The PDK used here is ASAP7 with modified .lib files: the timing, capacitance and power values were changed, while the .lef, .gds and wire RC files are unchanged. All results below are for the modified .lib, and differ from what the original PDK gives.

===== config.mk =====
export PLATFORM = asap7
export DESIGN_NAME = nibble_serial_alu
export DESIGN_NICKNAME = d
export VERILOG_FILES = /design/src/rtl/alu_pkg.sv /design/src/rtl/alu_nibble_slice.sv /design/src/rtl/nibble_serial_alu.sv
export SDC_FILE = /design/constraint.sdc
export NUM_CORES = 1
export LEC_CHECK = 0
export ABC_AREA = 0
export BUFFER_PORTS_ARGS = -buffer_cell BUFx2_ASAP7_75t_R
export CORE_ASPECT_RATIO = 1.75
export CORE_UTILIZATION = 35
export CORNER = WC
export DETAILED_ROUTE_END_ITERATION = 6
export GPL_TIMING_DRIVEN = 0
export HOLD_SLACK_MARGIN = 10.0
export MAX_ROUTING_LAYER = M5
export SYNTH_ARGS = -nofsm -noshare
export SYNTH_HDL_FRONTEND = slang
export SYNTH_SLANG_ARGS = --single-unit
export WC_NLDM_LIB_FILES = /design/modified/asap7sc7p5t_AO_RVT_SS_nldm_211120.lib /design/modified/asap7sc7p5t_INVBUF_RVT_SS_nldm_220122.lib /design/modified/asap7sc7p5t_OA_RVT_SS_nldm_211120.lib /design/modified/asap7sc7p5t_SIMPLE_RVT_SS_nldm_211120.lib /design/modified/asap7sc7p5t_SEQ_RVT_SS_nldm_220123.lib

===== constraint.sdc =====
# times in ps, capacitances in fF
create_clock -name clk -period 1060 [get_ports clk]
set_input_delay 265 -clock clk [delete_from_list [all_inputs] [get_ports clk]]
set_output_delay 265 -clock clk [all_outputs]
set_load 10 [all_outputs]

===== src/rtl/alu_pkg.sv =====
// Shared op codes, FSM state encoding and slice function select for the
// nibble-serial ALU.
package alu_pkg;

    localparam logic [2:0] OP_AND = 3'b000;
    localparam logic [2:0] OP_OR  = 3'b001;
    localparam logic [2:0] OP_ADD = 3'b010;
    localparam logic [2:0] OP_SUB = 3'b110;
    localparam logic [2:0] OP_SLT = 3'b111;

    typedef enum logic [1:0] {
        IDLE = 2'b00,
        RUN  = 2'b01,
        DONE = 2'b10
    } state_t;

    typedef enum logic [1:0] {
        FN_AND   = 2'b00,
        FN_OR    = 2'b01,
        FN_ARITH = 2'b10,
        FN_ZERO  = 2'b11
    } slice_func_t;

    // Reserved op codes map to FN_ZERO so the slice output is forced low.
    function automatic slice_func_t decode_op(input logic [2:0] op);
        case (op)
            OP_AND:                 return FN_AND;
            OP_OR:                  return FN_OR;
            OP_ADD, OP_SUB, OP_SLT: return FN_ARITH;
            default:                return FN_ZERO;
        endcase
    endfunction

endpackage


===== src/rtl/alu_nibble_slice.sv =====
// Combinational 4-bit AND/OR/ADD slice with optional B inversion, carry
// chaining and a tap on the MSB of the sum.
module alu_nibble_slice
    import alu_pkg::*;
(
    input  logic [3:0]  a,
    input  logic [3:0]  b,
    input  slice_func_t func,
    input  logic        binvert,
    input  logic        cin,
    output logic [3:0]  y,
    output logic        cout,
    output logic        sum_msb
);

    logic [3:0] b_eff;
    logic [4:0] sum;

    assign b_eff   = b ^ {4{binvert}};
    assign sum     = {1'b0, a} + {1'b0, b_eff} + {4'b0000, cin};
    assign cout    = sum[4];
    assign sum_msb = sum[3];

    always_comb begin
        y = 4'h0;
        case (func)
            FN_AND:   y = a & b;
            FN_OR:    y = a | b;
            FN_ARITH: y = sum[3:0];
            default:  y = 4'h0;
        endcase
    end

endmodule


===== src/rtl/nibble_serial_alu.sv =====
// Multi-cycle ALU: streams operands one nibble per cycle (LSB first) through a
// single 4-bit slice, with valid/ready handshakes on input and result.
module nibble_serial_alu
    import alu_pkg::*;
#(
    parameter int WIDTH = 16
) (
    input  logic             clk,
    input  logic             rst_n,
    input  logic             in_valid,
    output logic             in_ready,
    input  logic [WIDTH-1:0] a,
    input  logic [WIDTH-1:0] b,
    input  logic [2:0]       op,
    output logic             out_valid,
    input  logic             out_ready,
    output logic [WIDTH-1:0] result,
    output logic             cout,
    output logic             overflow,
    output logic             zero,
    output state_t           dbg_state
);

    localparam int NIBBLES = WIDTH / 4;
    localparam int CNT_W   = (NIBBLES > 1) ? $clog2(NIBBLES) : 1;
    localparam logic [CNT_W-1:0] LAST_NIB = CNT_W'(NIBBLES - 1);

    // Handshakes: a transfer happens on a rising edge where valid and ready
    // are both high; in_ready is high only in IDLE, out_valid only in DONE.
    state_t           state, state_next;
    logic [WIDTH-1:0] a_sh, b_sh;
    logic [2:0]       op_reg;
    logic [CNT_W-1:0] nib_cnt;
    logic             carry_reg;

    logic [3:0]       slice_y;
    logic             slice_cout, slice_msb;
    logic             accept, last_nib, is_arith, ovf_raw;
    logic [WIDTH-1:0] res_next, res_final;

    alu_nibble_slice u_slice (
        .a       (a_sh[3:0]),
        .b       (b_sh[3:0]),
        .func    (decode_op(op_reg)),
        .binvert (op_reg[2]),
        .cin     (carry_reg),
        .y       (slice_y),
        .cout    (slice_cout),
        .sum_msb (slice_msb)
    );

    always_ff @(posedge clk or negedge rst_n) begin
        if (!rst_n) state <= IDLE;
        else        state <= state_next;
    end

    always_comb begin
        state_next = state;
        in_ready   = 1'b0;
        out_valid  = 1'b0;
        case (state)
            IDLE: begin
                in_ready = 1'b1;
                if (in_valid) state_next = RUN;
            end
            RUN: begin
                if (nib_cnt == LAST_NIB) state_next = DONE;
            end
            DONE: begin
                out_valid = 1'b1;
                if (out_ready) state_next = IDLE;
            end
            default: state_next = IDLE;
        endcase
    end

    assign dbg_state = state;
    assign accept    = in_valid && in_ready;
    assign last_nib  = (state == RUN) && (nib_cnt == LAST_NIB);
    assign is_arith  = (op_reg == OP_ADD) || (op_reg == OP_SUB) || (op_reg == OP_SLT);
    // Only meaningful on the final nibble, where a_sh/b_sh hold the top nibble.
    assign ovf_raw   = (a_sh[3] ^ (b_sh[3] ^ op_reg[2]) ^ 1'b1) & (a_sh[3] ^ slice_msb);

    always_comb begin
        res_next = result;
        res_next[4*nib_cnt +: 4] = slice_y;
        res_final = res_next;
        case (op_reg)
            OP_AND, OP_OR, OP_ADD, OP_SUB: res_final = res_next;
            OP_SLT:  res_final = {{(WIDTH-1){1'b0}}, slice_msb ^ ovf_raw};
            default: res_final = '0;
        endcase
    end

    always_ff @(posedge clk or negedge rst_n) begin
        if (!rst_n) begin
            a_sh      <= '0;
            b_sh      <= '0;
            op_reg    <= OP_AND;
            nib_cnt   <= '0;
            carry_reg <= 1'b0;
            result    <= '0;
            cout      <= 1'b0;
            overflow  <= 1'b0;
            zero      <= 1'b0;
        end else if (accept) begin
            a_sh      <= a;
            b_sh      <= b;
            op_reg    <= op;
            nib_cnt   <= '0;
            carry_reg <= op[2];
            cout      <= 1'b0;
            overflow  <= 1'b0;
            zero      <= 1'b0;
        end else if (state == RUN) begin
            a_sh      <= a_sh >> 4;
            b_sh      <= b_sh >> 4;
            nib_cnt   <= nib_cnt + 1'b1;
            carry_reg <= slice_cout;
            if (last_nib) begin
                result   <= res_final;
                cout     <= is_arith ? slice_cout : 1'b0;
                overflow <= ((op_reg == OP_ADD) || (op_reg == OP_SUB)) ? ovf_raw : 1'b0;
                zero     <= (res_final == '0);
            end else begin
                result   <= res_next;
            end
        end
    end

endmodule


===== asap7_excerpts/config.mk =====
# Excerpt of asap7/config.mk
# A value set with ?= is a default, which the design's own settings replace.
export DONT_USE_CELLS          = *x1p*_ASAP7* *xp*_ASAP7*
export DONT_USE_CELLS          += SDF* ICG*
export MIN_ROUTING_LAYER       ?= M2
export MIN_CLK_ROUTING_LAYER   ?= M4
export MAX_ROUTING_LAYER       ?= M7

===== asap7_excerpts/tech.lef =====
# Excerpt of asap7/lef/asap7_tech_1x_201209.lef
LAYER M2
  TYPE ROUTING ;
  DIRECTION HORIZONTAL ;
  WIDTH 0.018 ;
  PITCH 0.045 0.036 ;
END M2
LAYER M3
  TYPE ROUTING ;
  DIRECTION VERTICAL ;
  PITCH 0.036 ;
  WIDTH 0.018 ;
END M3
LAYER M4
  TYPE ROUTING ;
  DIRECTION HORIZONTAL ;
  PITCH 0.048 ;
  WIDTH 0.024 ;
END M4
LAYER M5
  TYPE ROUTING ;
  DIRECTION VERTICAL ;
  PITCH 0.048 ;
  WIDTH 0.024 ;
END M5
LAYER M6
  TYPE ROUTING ;
  DIRECTION HORIZONTAL ;
  PITCH 0.064 ;
  WIDTH 0.032 ;
END M6
LAYER M7
  TYPE ROUTING ;
  DIRECTION VERTICAL ;
  PITCH 0.064 ;
  WIDTH 0.032 ;
  TYPE ROUTING ;
  DIRECTION VERTICAL ;
END M7
# Excerpt of asap7/lef/asap7sc7p5t_28_R_1x_220121a.lef
SITE asap7sc7p5t
  CLASS CORE ;
  SIZE 0.054 BY 0.270 ;
END asap7sc7p5t

===== asap7_excerpts/setRC.tcl =====
# Excerpt of asap7/setRC.tcl
# Resistance in kohm and capacitance in fF, per um of wire. Final timing uses extracted values instead.
set_layer_rc -layer M2 -resistance 4.62311E-02 -capacitance 1.84542E-01
set_layer_rc -layer M3 -resistance 3.63251E-02 -capacitance 1.53955E-01
set_layer_rc -layer M4 -resistance 2.03083E-02 -capacitance 1.89434E-01
set_layer_rc -layer M5 -resistance 1.93005E-02 -capacitance 1.71593E-01
set_layer_rc -layer M6 -resistance 1.18619E-02 -capacitance 1.76146E-01
set_layer_rc -layer M7 -resistance 1.25311E-02 -capacitance 1.47030E-01
set_wire_rc -signal -resistance 3.23151E-02 -capacitance 1.73323E-01
set_wire_rc -clock -resistance 5.13971E-02 -capacitance 1.44549E-01

===== asap7_excerpts/modified/cells.lib =====
/* modified .lib: these are not the original PDK's values */
/* An excerpt, not the whole library; the values are the modified ones that the flow read. It holds,
   for a selection of cell families, the type with the most instances after synthesis of run 1. Some
   cells of the worst setup path after layout of run 1 are included. Delay tables are given for some
   arcs of that path, cut to the rows and columns near its slews and loads. Where several tables fit
   an arc's edges, the slowest sets its delay; tables that set no delay on this path are left out.
   Further tables are examples, with their first few index points only. All files have the units and
   conditions of the first. Everything else is left out. */
/* /design/modified/asap7sc7p5t_AO_RVT_SS_nldm_211120.lib (modified) */
library (asap7sc7p5t_AO_RVT_SS_nldm_211120) {
  delay_model : table_lookup;
  capacitive_load_unit (1,ff);
  leakage_power_unit : "1pW";
  time_unit : "1ps";
  voltage_unit : "1V";
  nom_voltage : 0.63;
  lu_table_template (delay_template_7x7_x1) {
    variable_1 : input_net_transition;
    variable_2 : total_output_net_capacitance;
  }
  power_lut_template (power_template_7x7_x1) {
    variable_1 : input_transition_time;
    variable_2 : total_output_net_capacitance;
  }
  cell (AO21x1_ASAP7_75t_R) {
    area : 0.08748;
    leakage_power () {
      value : 1627.48;
    }
    pin (Y) {
      direction : output;
      function : "(A1 * A2) + (B)";
      max_capacitance : 46.08;
      timing () {
        related_pin : "B";
        timing_sense : positive_unate;
        timing_type : combinational;
        when : "(!A1 * A2)";
        cell_rise (delay_template_7x7_x1) {
          index_1 ("5, 10");
          index_2 ("0.72, 1.44");
          values ( \
            "10.6133, 13.2871", \
            "11.6001, 14.261" \
          );
        }
      }
      internal_power () {
        related_pin : "B";
        when : "(!A1 * !A2)";
        rise_power (power_template_7x7_x1) {
          index_1 ("5, 10");
          index_2 ("0.72, 1.44, 2.88");
          values ( \
            "0.0726593, 0.0750429, 0.0768645", \
            "0.0705546, 0.0730304, 0.0750241" \
          );
        }
      }
    }
    pin (A1) {
      direction : input;
      capacitance : 0.40646;
    }
    pin (A2) {
      direction : input;
      capacitance : 0.417319;
    }
    pin (B) {
      direction : input;
      capacitance : 0.418021;
    }
  }
}
/* /design/modified/asap7sc7p5t_INVBUF_RVT_SS_nldm_220122.lib (modified) */
library (asap7sc7p5t_INVBUF_RVT_SS_nldm_211120) {
  lu_table_template (delay_template_7x7_x1) {
    variable_1 : input_net_transition;
    variable_2 : total_output_net_capacitance;
  }
  power_lut_template (power_template_7x7_x1) {
    variable_1 : input_transition_time;
    variable_2 : total_output_net_capacitance;
  }
  cell (BUFx2_ASAP7_75t_R) {
    area : 0.0729;
    leakage_power () {
      value : 3507.77;
    }
    pin (Y) {
      direction : output;
      function : "A";
      max_capacitance : 92.16;
      timing () {
        related_pin : "A";
        timing_sense : positive_unate;
        timing_type : combinational;
        cell_rise (delay_template_7x7_x1) {
          index_1 ("20, 40, 80");
          index_2 ("5.76, 11.52");
          values ( \
            "23.3167, 33.0356", \
            "26.8707, 36.5459", \
            "32.3137, 42.0572" \
          );
        }
      }
      internal_power () {
        related_pin : "A";
        rise_power (power_template_7x7_x1) {
          index_1 ("5, 10, 20");
          index_2 ("1.44, 2.88, 5.76");
          values ( \
            "0.136934, 0.143171, 0.148052", \
            "0.135041, 0.141069, 0.146002", \
            "0.130876, 0.135984, 0.141192" \
          );
        }
      }
    }
    pin (A) {
      direction : input;
      capacitance : 0.400135;
    }
  }
  cell (INVx1_ASAP7_75t_R) {
    area : 0.04374;
    leakage_power () {
      value : 1470.89;
    }
    pin (Y) {
      direction : output;
      function : "!A";
      max_capacitance : 46.08;
      timing () {
        related_pin : "A";
        timing_sense : negative_unate;
        timing_type : combinational;
        cell_rise (delay_template_7x7_x1) {
          index_1 ("5, 10, 20");
          index_2 ("0.72, 1.44");
          values ( \
            "5.2661, 7.75035", \
            "6.20392, 8.7053", \
            "8.0613, 10.6153" \
          );
        }
      }
    }
    pin (A) {
      direction : input;
      capacitance : 0.405136;
    }
  }
}
/* /design/modified/asap7sc7p5t_OA_RVT_SS_nldm_211120.lib (modified) */
library (asap7sc7p5t_OA_RVT_SS_nldm_211120) {
  lu_table_template (delay_template_7x7_x1) {
    variable_1 : input_net_transition;
    variable_2 : total_output_net_capacitance;
  }
  cell (OA21x2_ASAP7_75t_R) {
    area : 0.10206;
    leakage_power () {
      value : 2994.82;
    }
    pin (Y) {
      direction : output;
      function : "(A1 * B) + (A2 * B)";
      max_capacitance : 92.16;
      timing () {
        related_pin : "B";
        timing_sense : positive_unate;
        timing_type : combinational;
        when : "(A1 * !A2)";
        cell_rise (delay_template_7x7_x1) {
          index_1 ("10, 20");
          index_2 ("1.44, 2.88");
          values ( \
            "18.3318, 21.5701", \
            "19.7333, 22.9778" \
          );
        }
      }
    }
    pin (A1) {
      direction : input;
      capacitance : 0.338583;
    }
    pin (A2) {
      direction : input;
      capacitance : 0.35833;
    }
    pin (B) {
      direction : input;
      capacitance : 0.350861;
    }
  }
}
/* /design/modified/asap7sc7p5t_SIMPLE_RVT_SS_nldm_211120.lib (modified) */
library (asap7sc7p5t_SIMPLE_RVT_SS_nldm_211120) {
  lu_table_template (delay_template_7x7_x1) {
    variable_1 : input_net_transition;
    variable_2 : total_output_net_capacitance;
  }
  cell (AND2x2_ASAP7_75t_R) {
    area : 0.08748;
    leakage_power () {
      value : 2416.55;
    }
    pin (Y) {
      direction : output;
      function : "(A * B)";
      max_capacitance : 92.16;
    }
    pin (A) {
      direction : input;
      capacitance : 0.438546;
    }
    pin (B) {
      direction : input;
      capacitance : 0.48058;
    }
  }
  cell (AND3x1_ASAP7_75t_R) {
    area : 0.08748;
    pin (Y) {
      direction : output;
      function : "(A * B * C)";
      max_capacitance : 46.08;
      timing () {
        related_pin : "C";
        timing_sense : positive_unate;
        timing_type : combinational;
        cell_rise (delay_template_7x7_x1) {
          index_1 ("5, 10, 20");
          index_2 ("0.72, 1.44");
          values ( \
            "22.2086, 26.0428", \
            "22.9971, 26.8304", \
            "24.348, 28.1635" \
          );
        }
      }
    }
    pin (A) {
      direction : input;
      capacitance : 0.537695;
    }
    pin (B) {
      direction : input;
      capacitance : 0.50091;
    }
    pin (C) {
      direction : input;
      capacitance : 0.500136;
    }
  }
  cell (FAx1_ASAP7_75t_R) {
    area : 0.20412;
    pin (CON) {
      direction : output;
      function : "(!A * !B) + (!A * !CI) + (!B * !CI)";
      max_capacitance : 46.08;
      timing () {
        related_pin : "CI";
        timing_sense : negative_unate;
        timing_type : combinational;
        when : "(!A * B)";
        cell_rise (delay_template_7x7_x1) {
          index_1 ("5, 10, 20, 40");
          index_2 ("2.88, 5.76");
          values ( \
            "50.3028, 83.4336", \
            "51.6507, 84.9024", \
            "54.1735, 87.3873", \
            "59.7476, 92.8386" \
          );
        }
      }
    }
    pin (SN) {
      direction : output;
      function : "(A * B * !CI) + (A * !B * CI) + (!A * B * CI) + (!A * !B * !CI)";
      max_capacitance : 46.08;
    }
    pin (A) {
      direction : input;
      capacitance : 1.22744;
    }
    pin (B) {
      direction : input;
      capacitance : 1.34303;
    }
    pin (CI) {
      direction : input;
      capacitance : 1.01915;
    }
  }
  cell (MAJx2_ASAP7_75t_R) {
    area : 0.13122;
    leakage_power () {
      value : 5219.86;
    }
    pin (Y) {
      direction : output;
      function : "(A * B) + (A * C) + (B * C)";
      max_capacitance : 92.16;
    }
    pin (A) {
      direction : input;
      capacitance : 0.405792;
    }
    pin (B) {
      direction : input;
      capacitance : 0.763748;
    }
    pin (C) {
      direction : input;
      capacitance : 0.644313;
    }
  }
  cell (NAND2x1_ASAP7_75t_R) {
    area : 0.08748;
    leakage_power () {
      value : 1325.87;
    }
    pin (Y) {
      direction : output;
      function : "(!A) + (!B)";
      max_capacitance : 46.08;
      timing () {
        related_pin : "A";
        timing_sense : negative_unate;
        timing_type : combinational;
        cell_rise (delay_template_7x7_x1) {
          index_1 ("5, 10, 20");
          index_2 ("0.72, 1.44");
          values ( \
            "8.7558, 11.5321", \
            "9.71755, 12.5177", \
            "11.7869, 14.5701" \
          );
        }
      }
    }
    pin (A) {
      direction : input;
      capacitance : 0.804662;
    }
    pin (B) {
      direction : input;
      capacitance : 0.804266;
    }
  }
  cell (NOR2x1_ASAP7_75t_R) {
    area : 0.08748;
    leakage_power () {
      value : 2745.64;
    }
    pin (Y) {
      direction : output;
      function : "(!A * !B)";
      max_capacitance : 46.08;
      timing () {
        related_pin : "A";
        timing_sense : negative_unate;
        timing_type : combinational;
        cell_rise (delay_template_7x7_x1) {
          index_1 ("5, 10");
          index_2 ("0.72, 1.44");
          values ( \
            "11.7135, 15.6196", \
            "13.0845, 17.0196" \
          );
        }
      }
    }
    pin (A) {
      direction : input;
      capacitance : 0.902597;
    }
    pin (B) {
      direction : input;
      capacitance : 0.917428;
    }
  }
  cell (OR2x2_ASAP7_75t_R) {
    area : 0.08748;
    pin (Y) {
      direction : output;
      function : "(A) + (B)";
      max_capacitance : 92.16;
      timing () {
        related_pin : "B";
        timing_sense : positive_unate;
        timing_type : combinational;
        cell_rise (delay_template_7x7_x1) {
          index_1 ("20, 40, 80");
          index_2 ("1.44, 2.88");
          values ( \
            "22.5528, 26.45", \
            "27.6228, 31.5056", \
            "35.3097, 39.3583" \
          );
        }
      }
    }
    pin (A) {
      direction : input;
      capacitance : 0.350045;
    }
    pin (B) {
      direction : input;
      capacitance : 0.360248;
    }
  }
  cell (OR3x1_ASAP7_75t_R) {
    area : 0.08748;
    leakage_power () {
      value : 2463.57;
    }
    pin (Y) {
      direction : output;
      function : "(A) + (B) + (C)";
      max_capacitance : 46.08;
    }
    pin (A) {
      direction : input;
      capacitance : 0.406392;
    }
    pin (B) {
      direction : input;
      capacitance : 0.378068;
    }
    pin (C) {
      direction : input;
      capacitance : 0.378454;
    }
  }
  cell (TIEHIx1_ASAP7_75t_R) {
    area : 0.04374;
    leakage_power () {
      value : 1.28651;
    }
    pin (H) {
      direction : output;
      function : "1";
    }
  }
  cell (XNOR2x1_ASAP7_75t_R) {
    area : 0.17496;
    leakage_power () {
      value : 3323.63;
    }
    pin (Y) {
      direction : output;
      function : "(A * B) + (!A * !B)";
      max_capacitance : 46.08;
    }
    pin (A) {
      direction : input;
      capacitance : 0.989101;
    }
    pin (B) {
      direction : input;
      capacitance : 0.995363;
    }
  }
  cell (XNOR2x2_ASAP7_75t_R) {
    area : 0.16038;
    pin (Y) {
      direction : output;
      function : "(A * B) + (!A * !B)";
      max_capacitance : 92.16;
      timing () {
        related_pin : "B";
        timing_sense : negative_unate;
        timing_type : combinational;
        when : "!A";
        cell_fall (delay_template_7x7_x1) {
          index_1 ("10, 20, 40");
          index_2 ("1.44, 2.88");
          values ( \
            "40.7575, 45.0767", \
            "43.0827, 47.3931", \
            "47.2514, 51.5689" \
          );
        }
      }
    }
    pin (A) {
      direction : input;
      capacitance : 0.640556;
    }
    pin (B) {
      direction : input;
      capacitance : 0.609742;
    }
  }
}
/* /design/modified/asap7sc7p5t_SEQ_RVT_SS_nldm_220123.lib (modified) */
library (asap7sc7p5t_SEQ_RVT_SS_nldm_220123) {
  lu_table_template (delay_template_7x7) {
    variable_1 : input_net_transition;
    variable_2 : total_output_net_capacitance;
  }
  power_lut_template (passive_power_template_7x1) {
    variable_1 : input_transition_time;
  }
  cell (DFFASRHQNx1_ASAP7_75t_R) {
    area : 0.37908;
    leakage_power () {
      value : 7207.9;
    }
    pin (QN) {
      direction : output;
      function : "IQN";
      max_capacitance : 46.08;
      timing () {
        related_pin : "CLK";
        timing_sense : non_unate;
        timing_type : rising_edge;
        cell_rise (delay_template_7x7) {
          index_1 ("10, 20");
          index_2 ("2.88, 5.76");
          values ( \
            "55.3712, 67.867", \
            "57.4588, 69.9546" \
          );
        }
      }
    }
    pin (CLK) {
      direction : input;
      capacitance : 0.381904;
      internal_power () {
        when : "(!D * !RESETN * !SETN * !QN)";
        rise_power (passive_power_template_7x1) {
          index_1 ("5, 10");
          values ( \
            "0.220759, 0.219124" \
          );
        }
      }
    }
    pin (D) {
      direction : input;
      capacitance : 0.464474;
    }
    pin (RESETN) {
      direction : input;
      capacitance : 0.619542;
    }
    pin (SETN) {
      direction : input;
      capacitance : 0.903241;
    }
    ff (IQN,IQNN) {
      clear : "!SETN";
      clocked_on : "CLK";
      next_state : "!D";
      preset : "!RESETN";
    }
  }
}

(results with the modified .lib)
# The excerpt's cells in the synthesized netlist of run 1
[synth_cells_by_type]
columns = ["lib_cell", "count", "area_um2"]
rows = [
  ["BUFx2", 73, 5.322],
  ["INVx1", 65, 2.843],
  ["DFFASRHQNx1", 59, 22.366],
  ["AO21x1", 42, 3.674],
  ["AND2x2", 19, 1.662],
  ["NOR2x1", 18, 1.575],
  ["AND3x1", 14, 1.225],
  ["NAND2x1", 11, 0.962],
  ["OR3x1", 11, 0.962],
  ["MAJx2", 8, 1.050],
  ["OA21x2", 8, 0.816],
  ["OR2x2", 6, 0.525],
  ["XNOR2x1", 4, 0.700],
  ["FAx1", 2, 0.408],
  ["XNOR2x2", 2, 0.321],
  ["TIEHIx1", 1, 0.044],
  ["other types (22)", 81, 10.848],
  ["total", 424, 55.302],
]

# Slew, load and delay along the final worst setup path of run 1
# With extracted wires. A load is pins plus wire; the timer also models wire resistance, so a delay can differ from the table's value at that load.
[layout_launch]
kind = "register -> register"
launch_clk_at_ps = 42.6
[layout_path_arcs]
columns = ["lib_cell", "pins", "edges", "wire_delay_in_ps", "input_transition_ps", "load_cap_fF", "cell_delay_ps"]
rows = [
  ["DFFASRHQNx1", "CLK->QN", "rise->rise", 0.0, 16.0, 3.37, 58.7],
  ["BUFx2", "A->Y", "rise->rise", 0.2, 39.3, 6.99, 28.3],
  ["XNOR2x2", "B->Y", "rise->fall", 0.5, 30.2, 1.18, 44.4],
  ["FAx1", "CI->CON", "fall->rise", 0.1, 13.3, 4.09, 66.3],
  ["FAx1", "CI->CON", "rise->fall", 0.3, 131.2, 3.46, 76.4],
  ["FAx1", "CON->SN", "fall->rise", 0.0, 93.0, 0.43, 30.0],
  ["OR2x2", "B->Y", "rise->rise", 0.0, 52.6, 0.45, 27.3],
  ["AO21x1", "B->Y", "rise->rise", 0.0, 8.6, 1.37, 13.7],
  ["OA21x2", "B->Y", "rise->rise", 0.1, 14.3, 2.54, 21.3],
  ["AND3x1", "C->Y", "rise->rise", 0.2, 15.3, 0.41, 22.1],
  ["OA211x2", "A1->Y", "rise->rise", 0.0, 10.2, 0.81, 20.4],
  ["AND5x1", "C->Y", "rise->rise", 0.1, 10.0, 0.81, 37.8],
  ["AO21x1", "A2->Y", "rise->rise", 0.1, 17.0, 0.94, 16.1],
  ["BUFx6f", "A->Y", "rise->rise", 0.1, 10.9, 0.50, 10.2],
]
[layout_path_end]
arrival_time_ps = 517.3
required_ps = 1085.0
path_slack_ps = 567.7

(results with the modified .lib)
==> implementation parameters, run 1 <==
Parameter                              Value

Hold path
  Class of the tightest hold or removal check ... reg -> reg

Global route
  Overall overflow remaining after global route ... 0
  Global-route total usage across every layer ... 9.86%
  Number of global-route vias before repair ... ~4100
  First-pass GRT wire length ... about 2.0 mm
  Largest net degree at the start of global routing ... 60

Worst setup path
  Class of the most critical setup path ... reg -> reg
  Maximum net fanout on the critical path ... 10
  Critical Path Max Stage Delay ... between 100 and 150 ps
  Critical path, cell by cell ... BUFx2 -> XNOR2x2 -> FAx1 -> FAx1 -> OR2x2 -> AO21x1 -> OA21x2 -> AND3x1 -> OA211x2 -> AND5x1 -> AO21x1 -> BUFx6f
  Family with the most delay on the worst path ... adder cells
  Element type at the critical path start ... register
  Arrival time of the worst setup path ... a little over 500 ps
  Endpoint type of the worst setup path ... register
  Required time of the critical path ... between 1000 and 1500 ps
  Critical path buffers and inverters ... 2
  Critical path's slowest cell ... FAx1_ASAP7_75t_R

Routing
  M3 layer wire length in the routed design ... 749 µm
  WL M2 ... 417 µm
  Detailed Routing Iterations Pass 1 ... 4
  Vias ... between 4000 and 5000
  Sum of routed wire length over all layers ... about 1.3 mm
  DRC marker count from the first detailed-route iteration ... a little over 90
  Antenna Nets Post-Route ... 0
  WL per Instance ... about 1.9 µm
  Remaining design rule violation count ... 0
  Routed length on M4 ... a little over 80 µm
  Routed via count divided by cell count ... 6.10

Synth
  Fraction of the mapped netlist area in compound gates ... around a quarter
  Share of the yosys chip area belonging to registers ... between 40% and 50%
  Ys Warns ... 1
  Post-Syn Instances ... ~420
  Main area contributors after synthesis ... DFFASRHQNx1_ASAP7_75t_R, BUFx2_ASAP7_75t_R, AO32x1_ASAP7_75t_R, AO21x1_ASAP7_75t_R, INVx1_ASAP7_75t_R
  XOR/XNOR share of the synthesized area ... about 2.5%
  Largest family of logic cells by synthesized area ... compound AO/OA/AOI/OAI gates
  Yosys top cell by area ... DFFASRHQNx1_ASAP7_75t_R
  Flip-flop and latch count after synthesis ... between 50 and 60
  Mean post-synth cell area ... between 0.1 and 0.15 µm²
  Synthesized cell area ... between 50 and 60 µm²
  Share of synthesized cell area in full adder, half adder and majority cells ... ~2.6%
  Post-synth cell types ... 38
  Area fraction in and, or, nand and nor cells after synthesis ... 13.3%
  Post-synth top area share ... roughly two fifths

Layout
  Antenna Cells ... 0
  Total non-filler cell area in the finished layout ... between 60 and 70 µm²
  Fraction of final layout cells with drive strength greater than 1 ... 37.7%
  Registers with the most flip-flops ... a_sh (16), b_sh (16), result (16)
  Area growth from synthesis to layout ... 21.7%
  Final core utilization ... between 40 and 50%
  Net count, final ... 595

Timing
  Worst-case headroom to the max-slew limit ... around 36%
  Minimum clock period after layout ... ~490 ps
  Skew final ... about 2.6 ps
  Setup repair after global routing missed its margin ... false
  Final clock period utilization by the worst path ... between 40 and 50%
  Setup violators final ... 0
  Slew of the pin with the lowest slew margin ... ~200 ps
  Fmax achieved ... about 2000 MHz
  Hold violation count in the final report ... 0
  Setup total negative slack ... 0 ps
  Worst slack on hold paths ... 43.6 ps
  Max-slew violations ... 0

Die
  Chip Height ... 18.6 µm
  Initial Util ... a little over a third
  Io pins ... 62
  Floorplan die area ... 214 µm²
  Core area ... between 150 and 200 µm²
  Count of standard-cell rows ... roughly 60
  Die W ... about 12 µm

Pwr
  Power after layout ... 0.405 mW
  Power per cell area ... ~6000 mW/mm²
  Worst vdd rail ir drop ... 1630 µV
  Leakage ... between 1000 and 1500 nW

Placed design
  Routability cong. ... 0.579
  DP Wirelength ... roughly 1.0 mm
  Number of port buffers ... between 60 and 70
  Dpl cell area ... around 66 µm²

CTS
  H-tree depth reported by CTS ... 3
  Buffer count from post-CTS setup fixing ... 0
  TritonCTS buffer count ... 9
  Post-CTS clock slew at the launch and capture registers of the worst setup and hold paths ... 16 ps
  Cts-stage hold buffer count ... 0
  Root buffer cell ... BUFx4_ASAP7_75t_R
  Later-pin clock latency in the skew report ... around 43 ps
  Post-cts resize count ... 0
  Max clock buf depth ... 2
  Clock Sinks ... 59
  Clock tree from TritonCTS ... built

Run
  Count of maximum capacitance violations ... 0

Outcome
  Run status ... complete, no violations
==> where the power goes <==
part	internal, mW	switching [mW]	total (mW)
combinational	0.139	0.138	0.278
clock	0.0150	0.0175	0.0325
sequential	0.0821	0.0117	0.0941
total	0.236	0.167	0.405
==> cell type report <==
type / count / area, µm²
timing repair buffer: 61 / 4.45
tie: 59 / 2.58
clock buffer: 10 / 0.991
sequential: 59 / 22.4
inverter: 67 / 2.96
multi-input combinational: 221 / 24.1
fill: 897 / 88.3
clock inverter: 6 / 0.467
buffer: 76 / 5.82
tap: 122 / 3.56
==> Yosys cell counts <==
cell / n
AND2x2_ASAP7_75t_R: 19
AND4x1_ASAP7_75t_R: 1
FAx1_ASAP7_75t_R: 2
MAJx2_ASAP7_75t_R: 8
OR4x1_ASAP7_75t_R: 1
XNOR2x2_ASAP7_75t_R: 2
XNOR2x1_ASAP7_75t_R: 4
OR3x1_ASAP7_75t_R: 11
OAI21x1_ASAP7_75t_R: 2
AND5x1_ASAP7_75t_R: 2
BUFx12f_ASAP7_75t_R: 1
AOI221x1_ASAP7_75t_R: 1
AO31x2_ASAP7_75t_R: 4
AO21x1_ASAP7_75t_R: 42
DFFASRHQNx1_ASAP7_75t_R: 59
BUFx2_ASAP7_75t_R: 73
XOR2x1_ASAP7_75t_R: 1
AND3x1_ASAP7_75t_R: 14
AOI211x1_ASAP7_75t_R: 1
AO211x2_ASAP7_75t_R: 1
OAI22x1_ASAP7_75t_R: 6
AO32x1_ASAP7_75t_R: 35
AO22x1_ASAP7_75t_R: 1
NAND2x1_ASAP7_75t_R: 11
INVx2_ASAP7_75t_R: 2
AOI21x1_ASAP7_75t_R: 2
OR2x2_ASAP7_75t_R: 6
OA21x2_ASAP7_75t_R: 8
BUFx6f_ASAP7_75t_R: 1
XOR2x2_ASAP7_75t_R: 1
TIEHIx1_ASAP7_75t_R: 1
BUFx3_ASAP7_75t_R: 1
AOI22x1_ASAP7_75t_R: 1
OA211x2_ASAP7_75t_R: 4
NOR2x1_ASAP7_75t_R: 18
OA22x2_ASAP7_75t_R: 3
AO221x1_ASAP7_75t_R: 9
INVx1_ASAP7_75t_R: 65
==> worst paths after layout <==
check	startpoint	slack, ps	cells after the start	end
max in group asynchronous	rst_n	751	1	b_sh[10]
max reg2reg	op_reg[2]	568	12	zero
min reg2reg	result[7]	44	1	result[7]
max	op_reg[2]	568	12	zero
min	result[7]	44	1	result[7]
min in group asynchronous	rst_n	273	1	result[15]
==> stage by stage <==
stage / setup WS (ps) / cells
floorplan: 613 / 482
global placement: 577 / 665
detailed placement: 570 / 665
CTS: 567 / 681
global route: 550 / 681
finish: 568 / 681
==> routing by layer <==
layer | global-route usage (%) | vias to the layer above | share of wire, %
M7 | - | - | 0
M6 | - | 0 | 0
M5 | 2.57 | 0 | 3.0
M1 | - | 1597 | -
M2 | 13.5 | 2337 | 32
M3 | 18.3 | 182 | 58
M4 | 2.01 | 36 | 6.4
==> placed cells by master, fill, tap and decap left out, drive strengths merged <==
cell type / count
AO32: 35
OR2: 6
TIEHI: 59
AND4: 1
AO22: 1
OAI22: 6
OR4: 1
DFFASRHQN: 59
INV: 73
AOI21: 2
AND3: 14
AND2: 19
AO221: 9
AOI221: 1
MAJ: 8
AOI211: 1
NAND2: 11
AOI22: 1
OA21: 8
FA: 2
AO211: 1
OAI21: 2
XNOR2: 6
OA22: 3
BUF: 147
AO21: 42
OA211: 4
AND5: 2
AO31: 4
OR3: 11
NOR2: 18
XOR2: 2
==> kinds of logic (layout without fill, tap and decap cells) <==
group	after synthesis	in the layout
other	1	59
AND/OR/NAND/NOR	83	83
adder cells (fa/ha/maj)	10	10
flip-flops	59	59
buffers and inverters	143	220
XOR/XNOR	8	8
AO/OA/AOI/OAI	120	120
==> worst reg2reg max path: stages (launching register included) <==
cell and delay (ps):
DFFASRHQNx1_ASAP7_75t_R 59, BUFx2_ASAP7_75t_R 29, XNOR2x2_ASAP7_75t_R 45, FAx1_ASAP7_75t_R 66
FAx1_ASAP7_75t_R 107, OR2x2_ASAP7_75t_R 27, AO21x1_ASAP7_75t_R 14, OA21x2_ASAP7_75t_R 21
AND3x1_ASAP7_75t_R 22, OA211x2_ASAP7_75t_R 20, AND5x1_ASAP7_75t_R 38, AO21x1_ASAP7_75t_R 16
BUFx6f_ASAP7_75t_R 10
Note: power is estimated with default switching activity, not from simulation.
==> inputs of run 2 (changes only) <==
clock period = 410 ps   (was 1060 ps; I/O delays follow)
(results with the modified .lib)
==> implementation parameters, run 2 (synthesized netlist as in run 1, its figures left out) <==
Parameter                              Value

Outcome
  Run status ... complete, no violations

Routing
  Antenna Nets Post-Route ... 0
  Routed length on M4 ... 72 µm
  Routed via count divided by cell count ... about 6
  Vias ... 4205
  WL per Instance ... ~1.9 µm
  Sum of routed wire length over all layers ... 1.29 mm
  WL M2 ... 427 µm
  M3 layer wire length in the routed design ... between 700 and 800 µm
  DRC marker count from the first detailed-route iteration ... roughly 70
  Remaining design rule violation count ... 0
  Detailed Routing Iterations Pass 1 ... 4

Pwr
  Switching power summed over all nets ... 0.439 mW
  Internal power ... between 0.6 and 0.7 mW
  Power per cell area ... around 16000 mW/mm²
  Combinational power share ... between 60 and 70%
  Leakage ... between 1000 and 1500 nW
  Sequential power share ... roughly 23%
  Switching part of the total ... 41.2%
  Proportion of power drawn by the clock network ... between 8 and 9%
  Worst vdd rail ir drop ... around 4000 µV

Hold path
  Class of the tightest hold or removal check ... reg -> reg
  End of the worst hold path ... result[15]
  WHS Path Cells ... 1
  Hold path startpoint ... result[15]

Worst setup path
  Depth of the critical timing path with buffers and inverters included ... 14
  Critical path buffers and inverters ... 4
  Register-to-register setup slack ... 20 ps
  Critical path, cell by cell ... BUFx6f -> XNOR2x2 -> FAx1 -> BUFx3 -> FAx1 -> BUFx3 -> XOR2x1 -> XNOR2x1 -> OA22x2 -> OA211x2 -> OA22x2 -> AND5x1 -> AO21x1 -> BUFx6f
  Arrival time of the worst setup path ... between 400 and 500 ps
  Element type at the critical path start ... register
  Critical Path Max Stage Delay ... 55 ps
  Maximum net fanout on the critical path ... 10
  End of the worst register-to-register path ... zero
  Depth of the worst register-to-register path ... 14
  Critical path's slowest cell ... DFFASRHQNx1_ASAP7_75t_R
  Launching element of the worst setup path ... op_reg[2]
  Class of the most critical setup path ... reg -> reg
  Worst r2r src ... op_reg[2]
  Required time of the critical path ... roughly 440 ps
  Family with the most delay on the worst path ... XOR/XNOR gates
  Endpoint type of the worst setup path ... register

Layout
  Most common library cell in the layout ignoring fill and taps ... BUFx2_ASAP7_75t_R
  Layout Cells excl Fill ... just under 700
  Area growth from synthesis to layout ... 22.9%
  Antenna Cells ... 0
  Fraction of final layout cells with drive strength greater than 1 ... between 30% and 40%
  Registers with the most flip-flops ... a_sh (16), b_sh (16), result (16)
  Leading cell types in the layout, fill and taps excluded ... BUFx2_ASAP7_75t_R, INVx1_ASAP7_75t_R, DFFASRHQNx1_ASAP7_75t_R, TIEHIx1_ASAP7_75t_R, AO21x1_ASAP7_75t_R
  Net count, final ... ~600
  Total non-filler cell area in the finished layout ... about 70 µm²
  FILL cells ... 858

Die
  Count of standard-cell rows ... just over 60
  Initial Util ... 35.5%
  Io pins ... 62
  Core area ... 156 µm²
  Floorplan die area ... around 210 µm²
  Die W ... around 12 µm
  Chip Height ... roughly 19 µm

CTS
  Clock tree from TritonCTS ... built
  Cts-stage hold buffer count ... 0
  Max clock buf depth ... 2
  TritonCTS buffer count ... 9
  Clock Sinks ... 59
  Later-pin clock latency in the skew report ... 43 ps
  H-tree depth reported by CTS ... 3
  Post-CTS clock slew at the launch and capture registers of the worst setup and hold paths ... 16 ps
  Root buffer cell ... BUFx4_ASAP7_75t_R

Global route
  Largest net degree at the start of global routing ... 60
  Number of global-route vias before repair ... around 4200
  Overall overflow remaining after global route ... 0
  Global-route total usage across every layer ... ~9.9%
  First-pass GRT wire length ... 2.07 mm

Timing
  Setup violators final ... 0
  Skew final ... ~3.4 ps
  Worst slack on hold paths ... 43.6 ps
  Setup total negative slack ... 0 ps
  Max-slew violations ... 0
  Worst-case headroom to the max-slew limit ... 37.5%
  Setup repair after global routing missed its margin ... false
  Hold violation count in the final report ... 0
  Minimum clock period after layout ... just under 400 ps
  Final clock period utilization by the worst path ... 95.1%
  Slew of the pin with the lowest slew margin ... around 200 ps
  Fmax achieved ... around 2600 MHz

Placed design
  Number of port buffers ... between 60 and 70
  Post-placement cell count ... ~670
  Routability cong. ... 0.577
  DP Wirelength ... approximately 1.0 mm
  Dpl cell area ... 65.9 µm²

Run
  Count of maximum capacitance violations ... 0
[run 2: how the worst max path moves through the flow]
stage | end | slack, ps
global placement | zero | -58
detailed placement | zero | -64
finish | zero | 20
floorplan | zero | -24
global route | zero | 10
CTS | zero | 2
[run 2: metrics by stage]
stage | power [mW] | worst slack [ps] | utilization, %
2_1_floorplan | 0.856 | -24.2 | -
3_3_place_gp | 0.956 | -57.7 | 42.4
3_5_place_dp | 0.963 | -64.0 | 42.4
4_1_cts | 1.06 | 2.15 | 43.5
5_1_grt | 1.11 | 9.62 | 43.7
6_report | 1.07 | 19.9 | 43.7
[run 2: final cells by class]
cell class,count,area (µm²),area share [%]
timing repair buffer,67,4.97,7.31
sequential,59,22.4,32.9
tap,122,3.56,5.23
multi-input combinational,221,24.1,35.5
inverter,67,2.96,4.35
clock buffer,9,0.919,1.35
buffer,76,5.89,8.66
tie,59,2.58,3.80
clock inverter,7,0.627,0.922
[run 2: timing repair]
item,4_1_cts,5_1_grt
pin swaps,2,2
endpoints found under the setup margin,5,1
gates resized for setup,0,0
setup buffers,3,3
[run 2: power by group through the flow]
stage / registers [mW] / logic, mW / clock network, mW
2_1_floorplan: 0.239 / 0.617 / 0
3_3_place_gp: 0.244 / 0.712 / 0
3_5_place_dp: 0.246 / 0.717 / 0
4_1_cts: 0.244 / 0.729 / 0.0885
5_1_grt: 0.246 / 0.772 / 0.0930
6_report: 0.242 / 0.737 / 0.0876
[run 2: metal layers]
layer	up-vias	share of wire, %	GRT usage, %
M1	1609	-	-
M2	2374	33	14.1
M3	191	59	18.6
M4	31	5.6	1.51
M5	0	2.6	2.30
M6	0	0	-
M7	-	0	-
==> inputs of run 3 (changes only) <==
CTS_BUF_LIST = BUFx8_ASAP7_75t_R   (was default)
(results with the modified .lib)
==> implementation parameters, run 3 (synthesized netlist as in run 1, its figures left out) <==
Parameter                              Value

Outcome
  Run status ... complete, no violations

Timing
  Minimum clock period after layout ... roughly 400 ps
  Worst-case headroom to the max-slew limit ... between 30% and 40%
  Setup violators final ... 0
  Slew of the pin with the lowest slew margin ... between 200 and 250 ps
  Worst-case setup margin in the final layout ... 20.5 ps
  Worst slack on hold paths ... roughly 44 ps
  Hold violation count in the final report ... 0
  Setup total negative slack ... 0 ps
  Final clock period utilization by the worst path ... between 90% and 100%
  Setup repair after global routing missed its margin ... false
  Max-slew violations ... 0
  Skew final ... ~2.4 ps
  Fmax achieved ... about 2600 MHz

Global route
  Largest net degree at the start of global routing ... 60
  Overall overflow remaining after global route ... 0
  First-pass GRT wire length ... ~2.1 mm
  Global-route total usage across every layer ... roughly a tenth
  Number of global-route vias before repair ... 4234

Layout
  Fraction of final layout cells with drive strength greater than 1 ... 38.4%
  Antenna Cells ... 0
  Registers with the most flip-flops ... a_sh (16), b_sh (16), result (16)
  Final core utilization ... between 40% and 50%
  FILL cells ... around 860
  Layout Cells excl Fill ... between 600 and 700
  Total non-filler cell area in the finished layout ... 68.6 µm²
  Area growth from synthesis to layout ... 24.1%
  Leading cell types in the layout, fill and taps excluded ... BUFx2_ASAP7_75t_R, INVx1_ASAP7_75t_R, DFFASRHQNx1_ASAP7_75t_R, TIEHIx1_ASAP7_75t_R, AO21x1_ASAP7_75t_R
  Net count, final ... 601
  Most common library cell in the layout ignoring fill and taps ... BUFx2_ASAP7_75t_R

CTS
  Later-pin clock latency in the skew report ... 36 ps
  Max clock buf depth ... 2
  Clock tree from TritonCTS ... built
  TritonCTS buffer count ... 9
  Cts-stage hold buffer count ... 0
  Root buffer cell ... BUFx8_ASAP7_75t_R
  Post-CTS clock slew at the launch and capture registers of the worst setup and hold paths ... roughly 11 ps
  Clock Sinks ... about 60
  H-tree depth reported by CTS ... 3

Routing
  Routed via count divided by cell count ... 6.05
  M3 layer wire length in the routed design ... approximately 750 µm
  Antenna Nets Post-Route ... 0
  DRC marker count from the first detailed-route iteration ... between 70 and 80
  Remaining design rule violation count ... 0
  Vias ... between 4000 and 5000
  WL per Instance ... about 1.9 µm
  Detailed Routing Iterations Pass 1 ... 4
  Sum of routed wire length over all layers ... 1.29 mm
  WL M2 ... 425 µm
  Routed length on M4 ... about 74 µm

Worst setup path
  Arrival time of the worst setup path ... approximately 400 ps
  Maximum net fanout on the critical path ... 10
  Endpoint type of the worst setup path ... register
  Required time of the critical path ... ~430 ps
  Element type at the critical path start ... register
  Class of the most critical setup path ... reg -> reg

Placed design
  Number of port buffers ... between 60 and 70
  Post-placement cell count ... between 600 and 700
  Dpl cell area ... 65.9 µm²
  Pre-CTS setup slack ... -64.0 ps
  DP Wirelength ... 1.02 mm
  Routability cong. ... slightly below 0.6

Run
  Count of maximum capacitance violations ... 0

Pwr
  Combinational power share ... 67.2%
  Power per cell area ... around 16000 mW/mm²
  Power after layout ... 1.10 mW
  Internal power ... between 0.6 and 0.7 mW
  Leakage ... around 1100 nW
  Proportion of power drawn by the clock network ... between 10% and 20%
  Switching power summed over all nets ... between 0.4 and 0.5 mW
  Sequential power share ... 22.1%
  Worst vdd rail ir drop ... approximately 4000 µV
  Switching part of the total ... about two fifths

Die
  Die W ... 11.5 µm
  Io pins ... 62
  Count of standard-cell rows ... 61
  Chip Height ... around 19 µm
  Core area ... about 160 µm²
  Floorplan die area ... roughly 210 µm²
  Initial Util ... between 30% and 40%

Hold path
  Class of the tightest hold or removal check ... reg -> reg
## run 3: changes by cell type in the layout (fill, tap and decap cells not counted)
cell	before	now
BUFx4_ASAP7_75t_R	9	0
BUFx8_ASAP7_75t_R	0	9
## run 3: cell type report
cell class                 instances  area [µm²]  share of cell area [%]
timing repair buffer              67        4.97                    7.24
buffer                            76        5.89                    8.58
tap                              122        3.56                    5.18
clock buffer                       9        1.57                    2.29
sequential                        59        22.4                    32.6
clock inverter                     7       0.627                   0.913
tie                               59        2.58                    3.76
multi-input combinational        221        24.1                    35.1
inverter                          67        2.96                    4.31
## run 3: final timing paths
kind / slack, ps / from / cells past startpoint / end
min in group asynchronous: 119 / rst_n / 1 / b_sh[10]
max in group asynchronous: 260 / rst_n / 1 / cout
max reg2reg: 21 / op_reg[2] / 14 / zero
max: 21 / op_reg[2] / 14 / zero
min reg2reg: 44 / result[15] / 1 / result[15]
min: 44 / result[15] / 1 / result[15]
## run 3: routing by layer
metal / share of wire (%) / global-route usage, %
M5: 2.5 / 2.13
M6: 0 / -
M3: 59 / 18.6
M4: 5.8 / 1.68
M7: 0 / -
M2: 33 / 14.1
## run 3: repair_timing
item	CTS	global route
gates cloned	0	0
pin swaps	2	2
resized for setup	0	0
setup buffers	3	3
endpoints found under the setup margin	5	1
## run 3: critical path, cell delays in order, from the launching register on
cell and delay, ps:
DFFASRHQNx1_ASAP7_75t_R 54, BUFx6f_ASAP7_75t_R 18, XNOR2x2_ASAP7_75t_R 34, FAx1_ASAP7_75t_R 20
BUFx3_ASAP7_75t_R 18, FAx1_ASAP7_75t_R 31, BUFx3_ASAP7_75t_R 21, XOR2x1_ASAP7_75t_R 26
XNOR2x1_ASAP7_75t_R 25, OA22x2_ASAP7_75t_R 22, OA211x2_ASAP7_75t_R 21, OA22x2_ASAP7_75t_R 18
AND5x1_ASAP7_75t_R 37, AO21x1_ASAP7_75t_R 16, BUFx6f_ASAP7_75t_R 10
## run 3: power by group through the flow
stage                     Combinational (mW)  Clock, mW  Sequential (mW)
after floorplan                        0.617          0            0.239
after global placement                 0.712          0            0.244
after detailed placement               0.717          0            0.246
after CTS                              0.729      0.118            0.244
after global routing                   0.772      0.123            0.246
final                                  0.737      0.117            0.243
